`src/rtl/bm_pkg.sv`:
```
// Shared types and helpers for the block-matching line-buffer fill sequencer.
package bm_pkg;

    typedef enum logic [2:0] {
        ST_IDLE,
        ST_REQ,
        ST_DATA,
        ST_DRAIN,
        ST_DONE
    } state_t;

    localparam int BM_WORD_BYTES = 4;

    function automatic logic [8:0] min9(input logic [8:0] a, input logic [8:0] b);
        return (a < b) ? a : b;
    endfunction

endpackage

```
`src/rtl/bm_ibuf_sched.sv`:
```
// Fill sequencer for the L/R line input buffer: splits lines into read bursts,
// counts written beats, and hands completed lines to the consumer.
module bm_ibuf_sched
    import bm_pkg::*;
#(
    parameter int AW  = 32,
    parameter int LNW = 11,
    parameter int STW = 16
) (
    input  logic           clk,
    input  logic           rst,
    input  logic           start,
    input  logic [8:0]     line_size,
    input  logic [8:0]     bst_len,
    input  logic [LNW-1:0] num_lines,
    input  logic [AW-1:0]  base_addr,
    input  logic [STW-1:0] stride,
    output logic           rd_req,
    output logic [AW-1:0]  rd_addr,
    output logic [8:0]     rd_len,
    input  logic           rd_ack,
    input  logic           wr,
    input  logic           wr_rdy,
    input  logic           rd_rdy,
    input  logic           line_done,
    output logic           buf_start,
    output logic           line_end,
    output logic           next_line,
    output logic           busy,
    output logic           done,
    output logic           err
);

    // rd_req/rd_ack is a valid/ready pair: once rd_req rises, rd_addr and rd_len
    // hold until the cycle rd_ack is seen with rd_req high.
    state_t         state;
    state_t         state_next;
    logic [8:0]     line_size_q;
    logic [8:0]     bst_len_q;
    logic [LNW-1:0] num_lines_q;
    logic [STW-1:0] stride_q;
    logic [AW-1:0]  addr;
    logic [AW-1:0]  line_base;
    logic [8:0]     wleft;
    logic [8:0]     beat_cnt;
    logic [LNW-1:0] lines_fetched;
    logic [LNW-1:0] lines_used;
    logic [LNW-1:0] fetched_inc;
    logic [AW-1:0]  next_base;
    logic           frame_empty;
    logic           burst_last;
    logic           line_last;
    logic           nl_ok;

    assign frame_empty = (line_size == 9'd0) || (num_lines == '0);
    assign burst_last  = (state == ST_DATA) && wr && (beat_cnt == 9'd1);
    assign line_last   = burst_last && (wleft == 9'd1);
    assign fetched_inc = lines_fetched + LNW'(1);
    assign next_base   = line_base + AW'(stride_q);
    assign nl_ok       = line_done && rd_rdy && (lines_used < lines_fetched);

    assign rd_addr = addr;
    assign rd_len  = min9(bst_len_q, wleft);
    assign busy    = (state == ST_REQ) || (state == ST_DATA) || (state == ST_DRAIN);

    always_ff @(posedge clk) begin
        if (rst) state <= ST_IDLE;
        else     state <= state_next;
    end

    always_comb begin
        state_next = state;
        if (start) begin
            state_next = frame_empty ? ST_DONE : ST_REQ;
        end else begin
            case (state)
                ST_REQ:   if (rd_req && rd_ack) state_next = ST_DATA;
                ST_DATA:  if (burst_last)
                              state_next = (line_last && fetched_inc == num_lines_q) ? ST_DRAIN : ST_REQ;
                ST_DRAIN: if (lines_used == num_lines_q) state_next = ST_DONE;
                ST_DONE:  state_next = ST_IDLE;
                default:  state_next = state;
            endcase
        end
    end

    always_ff @(posedge clk) begin
        if (rst) begin
            line_size_q   <= '0;
            bst_len_q     <= '0;
            num_lines_q   <= '0;
            stride_q      <= '0;
            addr          <= '0;
            line_base     <= '0;
            wleft         <= '0;
            beat_cnt      <= '0;
            lines_fetched <= '0;
            lines_used    <= '0;
            rd_req        <= 1'b0;
            buf_start     <= 1'b0;
            line_end      <= 1'b0;
            next_line     <= 1'b0;
            done          <= 1'b0;
            err           <= 1'b0;
        end else begin
            buf_start <= start;
            line_end  <= 1'b0;
            next_line <= 1'b0;
            done      <= 1'b0;
            if (start) begin
                line_size_q   <= line_size;
                bst_len_q     <= bst_len;
                num_lines_q   <= num_lines;
                stride_q      <= stride;
                addr          <= base_addr;
                line_base     <= base_addr;
                wleft         <= line_size;
                beat_cnt      <= '0;
                lines_fetched <= '0;
                lines_used    <= '0;
                rd_req        <= 1'b0;
                err           <= 1'b0;
            end else begin
                done <= (state == ST_DONE);
                if (state == ST_REQ) begin
                    if (rd_req && rd_ack) begin
                        rd_req   <= 1'b0;
                        beat_cnt <= rd_len;
                    end else if (!rd_req) begin
                        rd_req <= wr_rdy;
                    end
                end else begin
                    rd_req <= 1'b0;
                end
                if (wr && state == ST_DATA) begin
                    beat_cnt <= beat_cnt - 9'd1;
                    wleft    <= wleft - 9'd1;
                    addr     <= addr + AW'(BM_WORD_BYTES);
                    // Last beat of a line: jump to the next line start rather than the beat address.
                    if (line_last) begin
                        line_end      <= 1'b1;
                        line_base     <= next_base;
                        addr          <= next_base;
                        wleft         <= line_size_q;
                        lines_fetched <= fetched_inc;
                    end
                end
                if (nl_ok) begin
                    next_line  <= 1'b1;
                    lines_used <= lines_used + LNW'(1);
                end
                if ((wr && state != ST_DATA) || (line_done && !nl_ok)) err <= 1'b1;
            end
        end
    end

endmodule

```
`config.mk`:
```
export PLATFORM = asap7
export DESIGN_NAME = bm_ibuf_sched
export DESIGN_NICKNAME = d
export VERILOG_FILES = /design/src/rtl/bm_pkg.sv /design/src/rtl/bm_ibuf_sched.sv
export SDC_FILE = /design/constraint.sdc
export NUM_CORES = 1
export LEC_CHECK = 0
export BUFFER_PORTS_ARGS = -buffer_cell BUFx2_ASAP7_75t_R
export CAP_MARGIN = 25
export CORE_ASPECT_RATIO = 1.2
export CORE_MARGIN = 1.5
export CORE_UTILIZATION = 50
export CORNER = TC
export CTS_BUF_LIST = BUFx8_ASAP7_75t_R
export DETAILED_ROUTE_END_ITERATION = 10
export HOLD_SLACK_MARGIN = 8.0
export PLACE_DENSITY = 0.71
export SLEW_MARGIN = 10
export SYNTH_ARGS = -nofsm -noshare
export SYNTH_HDL_FRONTEND = slang
export SYNTH_SLANG_ARGS = --single-unit
export TNS_END_PERCENT = 100
```
`constraint.sdc`:
```
# times in ps, capacitances in fF
create_clock -name clk -period 609 [get_ports clk]
set_input_delay 91.35 -clock clk [delete_from_list [all_inputs] [get_ports clk]]
set_output_delay 91.35 -clock clk [all_outputs]
set_load 1 [all_outputs]
```
==> summary.md, run 1 <==
| Metric | Value |
|---|---|
| Horiz. Die Dim | `roughly 19 um` |
| CP Launch Type | `flop` |
| Switching share of power | `between 30% and 40%` |
| TritonCTS Sinks | `about 160` |
| NetSw | `245 uW` |
| Pwr Density | `between 4000 and 5000 nW/um^2` |
| P_int | `about 540 uW` |
| Reg clk slew, reported paths | `19 ps` |
| Area grow syn2layout | `8.97%` |
| Core Region | `301 um^2` |
| Crit path time final | `488 ps` |
| Critical Path Most Common Cell | `OR4x1` |
| Hold crit path type | `input pin to flop` |
| Vias in the first global route | `roughly 11000` |
| R2R Path End | `rd_addr[30]$_SDFFE_PP0P_` |
| Wire per inst | `between 2 and 3 um` |
| Std-Cell Rows | `70` |
| Mapped Avg Cell Area | `0.125 um^2` |
| Buffers on Ports | `about 130` |
| Share of the synthesized area in the top cell type | `30.1%` |
| Share of layout cells above drive strength 1 | `between 30% and 40%` |
| Synth warn | `1` |
| Critical-path cell list | `OR3x1 -> OR4x1 -> OR4x1 -> OR3x2 -> OR4x1 -> XNOR2x1 -> AO221x1 -> OR5x1 -> OA211x2` |
| RSZ-0062 raised after global routing | `false` |
| Final instance area | `167 um^2` |
| Max-slew violations | `0` |
| Worst path slowest cell | `DFFHQNx1` |
| Post_cts resized | `0` |
| First-pass GRT wire length | `between 5000 and 6000 um` |
| WHS Path Cells | `2` |
| Starting Density | `between 50% and 60%` |
| Total of max-cap violations | `0` |
| Max Freq | `between 2000 and 2500 MHz` |
| Crit Path Category | `flop to flop` |
| Die ar. | `between 400 and 500 um^2` |
| Drt drc | `0` |
| HPWL Detailed | `2730 um` |
| Pin count of the biggest net entering global routing | `a little over 60` |
| R2R depth | `9` |
| Min-Delay Endpoint | `line_base[11]$_SDFFE_PP0P_` |
| Worst Path Max Fanout | `8` |
| TritonCTS clock tree | `built` |
| Hold wc startpoint | `base_addr[11]` |
| Comb power frac | `about a quarter` |
| Final Total Pwr | `a little under 800 uW` |
| Vias/cell | `between 8 and 9` |
| Critical path arrival | `about 540 ps` |
| I/O Pins | `roughly 130` |
| R2R setup slack | `121 ps` |
| Clock latency on the worst-skew pair | `66 ps` |
| Tcrit/Tclk final | `80.1%` |
| Status | `completed` |
| Post-Syn Area | `153 um^2` |
| Sequential share of power | `~45%` |
| Cells after synthesis | `1228` |
| Antenna cells | `0` |
| Worst rel slew slack | `roughly 16%` |
| Util after Layout | `55.5%` |
| Number of buffers created by CTS | `17` |
| Area leader, netlist | `DFFHQNx1` |
| Clock Tree Buf Depth | `2` |
| Yosys cell types | `39` |
| Final #Nets | `1397` |
| Via Count | `11765` |
| Die height | `~22 um` |
| Root Driver | `BUFx8` |
| # hold bufs at CTS | `0` |
| Setup TNS after final layout | `0 ps` |
| DRT antenna net count | `0` |
| Peak supply drop | `between 2 and 2.5 mV` |
| Grt ovf | `0` |
| Routed WL | `about 3700 um` |
| Required @ worst endpoint | `666 ps` |
| Sequential cell area fraction in the yosys report | `approximately 30%` |
| FF+latch count, synth | `roughly 160` |
| R2R Path Start | `rd_addr[2]$_SDFFE_PP0P_` |
| Pre-antenna DRT Iters | `4` |
| Area after DPL | `around 160 um^2` |
| GRT Total Usage | `10.4%` |
| Net Count, Synth | `between 1000 and 1500` |
| Post CTS Setup Buffer Count | `0` |
| Endpoints failing hold | `0` |
| Clock power share | `between 30 and 40%` |
| GP Congestion | `roughly 0.59` |
| Ranking of synthesized cells by area | `DFFHQNx1, XNOR2x2, OA21x2, NAND2x1, OA211x2` |
| Worst Clk Skew | `between 5 and 6 ps` |
| Worst-Margin Slew | `267 ps` |
| Clock H-tree levels | `4` |
| Final setup violation count | `0` |
| Worst Setup End Kind | `flop` |
| P_leak | `144 nW` |
| CP peak stage delay | `around 63 ps` |
| 1st-iter DRT viols | `253` |
==> power by group through the flow <==
stage	sequential (mW)	combinational, mW	clock (mW)
final	0.353	0.184	0.244
after floorplan	0.356	0.154	0
after detailed placement	0.364	0.184	0
after global routing	0.354	0.193	0.254
after CTS	0.353	0.184	0.244
after global placement	0.364	0.183	0
==> layer usage <==
layer / global-route usage, % / up-vias / wire length [um]
M1: - / 4507 / -
M2: 22.6 / 6483 / 1360
M3: 22.7 / 667 / 1920
M4: 2.35 / 108 / 301
M5: 2.46 / 0 / 120
M6: 0 / 0 / 0
M7: 0 / - / 0
==> synthesized netlist by cell type (all sizes together) <==
library cell,n
NOR2,59
OR3,49
OAI22,2
NOR3,4
BUF,75
INV,103
AO32,15
AOI22,10
AND2,43
OA222,3
OAI21,25
NAND3,2
FA,1
OA211,62
OR4,37
OA21,93
AND3,55
NAND2,98
OA22,2
OR2,38
AND5,5
DFFHQN,158
AND4,16
AOI21,32
AO21,75
MAJ,14
OR5,11
AO221,12
OA31,6
AOI221,4
XNOR2,71
OA33,2
AO22,14
AOI211,10
XOR2,22
==> stage by stage <==
stage / setup WS (ps) / cells / hold slack, ps
2_1_floorplan: 161 / 1228 / 50.3
3_3_place_gp: 142 / 1432 / 51.6
3_5_place_dp: 135 / 1432 / 54.0
4_1_cts: 127 / 1464 / 48.3
5_1_grt: 114 / 1464 / 46.4
6_report: 121 / 1464 / 50.9
==> worst max-delay path, delay by kind of cell, from the launching register on <==
| family | cells | cell delay [ps] |
|---|---|---|
| AND/OR/NAND/NOR | 6 | 322 |
| AO/OA/AOI/OAI | 2 | 65 |
| XOR/XNOR | 1 | 25 |
| flip-flops | 1 | 63 |
==> placed cells by master (no fill, tap or decap), drive strengths merged, types with 37 or more instances in the layout <==
cell,count
BUF,157
NAND2,98
AND3,55
OA21,93
AO21,75
DFFHQN,158
INV,115
OR2,38
XNOR2,71
NOR2,59
OA211,62
OR4,37
AND2,43
OR3,49
==> layout make-up <==
class	instances	area (um^2)
clock inverters	14	1.74
clock buffers	18	3.15
multi-input cells	892	97.1
flip-flops and latches	158	46.1
fillers	1643	134
inverters	103	4.55
repair buffers	139	10.3
well taps	140	4.08
==> how the worst max path moves through the flow <==
stage                                     to  depth (start not counted)  slack, ps               startpoint
finish              rd_addr[30]$_SDFFE_PP0P_                          9        121  rd_addr[2]$_SDFFE_PP0P_
detailed placement  rd_addr[30]$_SDFFE_PP0P_                          9        135  rd_addr[3]$_SDFFE_PP0P_
global route        rd_addr[30]$_SDFFE_PP0P_                          9        114  rd_addr[3]$_SDFFE_PP0P_
floorplan           rd_addr[30]$_SDFFE_PP0P_                         10        161  rd_addr[3]$_SDFFE_PP0P_
CTS                 rd_addr[30]$_SDFFE_PP0P_                          9        127  rd_addr[2]$_SDFFE_PP0P_
global placement    rd_addr[30]$_SDFFE_PP0P_                          9        142  rd_addr[3]$_SDFFE_PP0P_
==> logic make-up (layout without fill, tap and decap cells) <==
logic type      after synthesis  count (layout)  synth area share (%)
flops                       158             158                  30.1
compound gates              367             367                  27.4
buf+inv                     178             274                  6.56
fa+ha+maj                    15              15                  1.33
xor+xnor                     93              93                  9.74
simple gates                417             417                  24.9
==> sequential cells by signal (all words and copies together), names as in the netlist, 3 cells and up <==
signal / count
beat_cnt: 9
bst_len_q: 9
line_base: 32
line_size_q: 9
lines_fetched: 11
lines_used: 11
num_lines_q: 11
rd_addr: 32
state: 3
stride_q: 16
wleft: 9
Note: power is estimated with default switching activity, not from simulation.
==> run 2: changes to the inputs <==
- PLACE_DENSITY: 0.71 -> 0.74
- clock period: 609 -> 405 ps (I/O delays scaled with it)
==> run 2 against run 1 <==
Against the previous run:
- the run now ends with negative setup slack unresolved
- utilization rose by 2.8 points
- first-iteration DRC count grew 9.5%
- global-route usage up 0.30 points
- sequential power increased by 47%
- clock skew is 1.2 ps higher
- final cell count grew 6.2%
- setup slack got worse by 120 ps
- final area rose by 5.1%
==> summary.md, run 2 (synthesized netlist as in run 1, its figures left out) <==
| Metric | Value |
|---|---|
| Worst rel slew slack | `54.7% (was 16.5%)` |
| DR WL M3 | `2000 um (was 1920 um)` |
| Worst Path Max Fanout | `5 (was 8)` |
| Required @ worst endpoint | `344 ps (was 666 ps)` |
| Hold crit path type | `input pin to flop (unchanged)` |
| Max Freq | `2460 MHz` |
| WHS Path Cells | `2 (unchanged)` |
| Status | `finished, violations left (was completed)` |
| R2R Path Start | `rd_addr[16]$_SDFFE_PP0P_ (was rd_addr[2]$_SDFFE_PP0P_)` |
| Leading cell types in the layout, fill and taps excluded | `DFFHQNx1, BUFx2, BUFx3 (was DFFHQNx1, BUFx2, INVx1)` |
| RSZ-0062 raised after global routing | `true (was false)` |
| Hold wc startpoint | `base_addr[16] (was base_addr[11])` |
| Grt ovf | `0 (unchanged)` |
| Vias/cell | `7.90 (was 8.04)` |
| Drt drc | `0 (unchanged)` |
| Std-Cell Rows | `70 (unchanged)` |
| Worst Clk Skew | `6.89 ps (was 5.70 ps)` |
| Placement Setup Slack | `-0.298 ps (was 135 ps)` |
| R2R setup slack | `5 ps (was 121 ps)` |
| Min-Delay Endpoint | `line_base[16]$_SDFFE_PP0P_ (was line_base[11]$_SDFFE_PP0P_)` |
| Core Region | `301 um^2 (unchanged)` |
| Util after Layout | `58.3% (was 55.5%)` |
| Final WS setup | `-2.29 ps (was 121 ps)` |
| Die ar. | `421 um^2 (unchanged)` |
| Routed WL | `3820 um (was 3700 um)` |
| Pre-antenna DRT Iters | `4 (unchanged)` |
| Tcrit/Tclk final | `101%` |
| GRT Total Usage | `10.7% (was 10.4%)` |
| Commonest non-fill, non-tap cell in the layout | `DFFHQNx1 (unchanged)` |
| Reg area | `46.1 um^2 (unchanged)` |
| Max-slew violations | `0 (unchanged)` |
| HPWL Detailed | `2900 um (was 2730 um)` |
| DRT antenna net count | `0 (unchanged)` |
| Multi-input gate area | `97.4 um^2 (was 97.1 um^2)` |
| GP Congestion | `0.585 (was 0.591)` |
| Share of layout cells above drive strength 1 | `44.2% (was 40.0%)` |
| Number of buffers created by CTS | `17 (unchanged)` |
| Worst-Margin Slew | `145 ps (was 267 ps)` |
| Critical path arrival | `347 ps (was 544 ps)` |
| CP Launch Type | `flop (unchanged)` |
| TritonCTS Sinks | `158 (unchanged)` |
| Worst Setup End Kind | `primary output (was flop)` |
| I/O Pins | `133 (unchanged)` |
| Fillers | `1598 (was 1643)` |
| Crit path time final | `about 410 ps` |
| Pin count of the biggest net entering global routing | `63 (was 62)` |
| Area grow syn2layout | `14.5% (was 8.97%)` |
| Clock latency on the worst-skew pair | `69 ps (was 66 ps)` |
| First-pass GRT wire length | `5780 um (was 5630 um)` |
| Wire per inst | `2.45 um (was 2.53 um)` |
| Reg clk slew, reported paths | `21 ps (was 19 ps)` |
| TritonCTS clock tree | `built (unchanged)` |
| Antenna cells | `0 (unchanged)` |
| Root Driver | `BUFx8 (unchanged)` |
| Peak supply drop | `3.01 mV (was 2.05 mV)` |
| M4 routed WL | `363 um (was 301 um)` |
| P_leak | `160 nW (was 144 nW)` |
| WL M2 | `1320 um (was 1360 um)` |
| Pwr Density | `6870 nW/um^2 (was 4670 nW/um^2)` |
| R2R Path End | `rd_addr[30]$_SDFFE_PP0P_ (unchanged)` |
| Final Total Pwr | `1.21 mW (was 781 uW)` |
| Failing checks | `negative setup slack` |
| Buffers on Ports | `132 (unchanged)` |
| Die height | `22.2 um (unchanged)` |
| Total of max-cap violations | `0 (unchanged)` |
| 1st-iter DRT viols | `277 (was 253)` |
| Via Count | `12290 (was 11765)` |
| Horiz. Die Dim | `19.0 um (unchanged)` |
| Crit Path Category | `flop to primary output (was flop to flop)` |
| Final #Nets | `1488 (was 1397)` |
| Hold Slack | `15.8 ps (was 50.9 ps)` |
| # hold bufs at CTS | `0 (unchanged)` |
| Clock H-tree levels | `4 (unchanged)` |
| Endpoints failing hold | `0 (unchanged)` |
| Starting Density | `50.9% (unchanged)` |
| Vias in the first global route | `11169 (was 10574)` |
| Final setup violation count | `1 (was 0)` |
| R2R depth | `9 (unchanged)` |
| Clock Tree Buf Depth | `2 (unchanged)` |
-- run 2: what timing repair did --
action,CTS,global route
setup endpoints to repair,8,15
setup buffers,16,3
resized for setup,9,7
pin swaps,6,12
-- run 2: how the worst max path moves through the flow --
stage	end	cells past startpoint	slack, ps	start
final	rd_len[6]	9	-2	wleft[1]$_SDFFE_PP0P_
after global routing	rd_len[6]	9	-14	wleft[1]$_SDFFE_PP0P_
after CTS	rd_len[6]	9	-3	wleft[1]$_SDFFE_PP0P_
after detailed placement	rd_addr[30]$_SDFFE_PP0P_	9	-0.3	rd_addr[6]$_SDFFE_PP0P_
after global placement	rd_addr[30]$_SDFFE_PP0P_	9	5	rd_addr[7]$_SDFFE_PP0P_
after floorplan	rd_addr[30]$_SDFFE_PP0P_	10	-36	rd_addr[2]$_SDFFE_PP0P_
-- run 2: power breakdown --
part	switching, mW	internal (mW)	total, mW
Clock	0.200	0.170	0.370
Combinational	0.149	0.167	0.316
Sequential	0.0282	0.492	0.520
-- run 2: per-stage QoR --
| stage | cell area, um^2 | instances | TNS (ps) |
|---|---|---|---|
| floorplan | 153 | 1228 | -38.2 |
| global placement | 169 | 1504 | 0 |
| detailed placement | 169 | 1504 | -0.298 |
| CTS | 175 | 1552 | -7.56 |
| global route | 176 | 1555 | -62.1 |
| finish | 176 | 1555 | -2.29 |
-- run 2: area by class of cell --
cell class	count	share of cell area [%]
Inverter	103	2.62
Timing Repair Buffer	230	10.5
Tap cell	140	2.33
Clock buffer	18	1.79
Sequential cell	158	26.2
Multi-Input combinational cell	892	55.5
Clock inverter	14	1.00
-- run 2: routing by layer --
layer  up-vias  track usage (%)
M7           -                0
M6           0                0
M5           2             2.87
M4         115             2.31
M3         793             23.7
M2        6691             22.6
M1        4689                -
-- run 2: worst max-delay path, cell delays in order, from the launching register on --
cell      delay (ps)
DFFHQNx1          60
INVx1             25
AOI22x1           18
OA31x2            26
OA222x2           29
OA21x2            33
OR2x6             32
NAND2x1           11
OA21x2            27
BUFx3             18
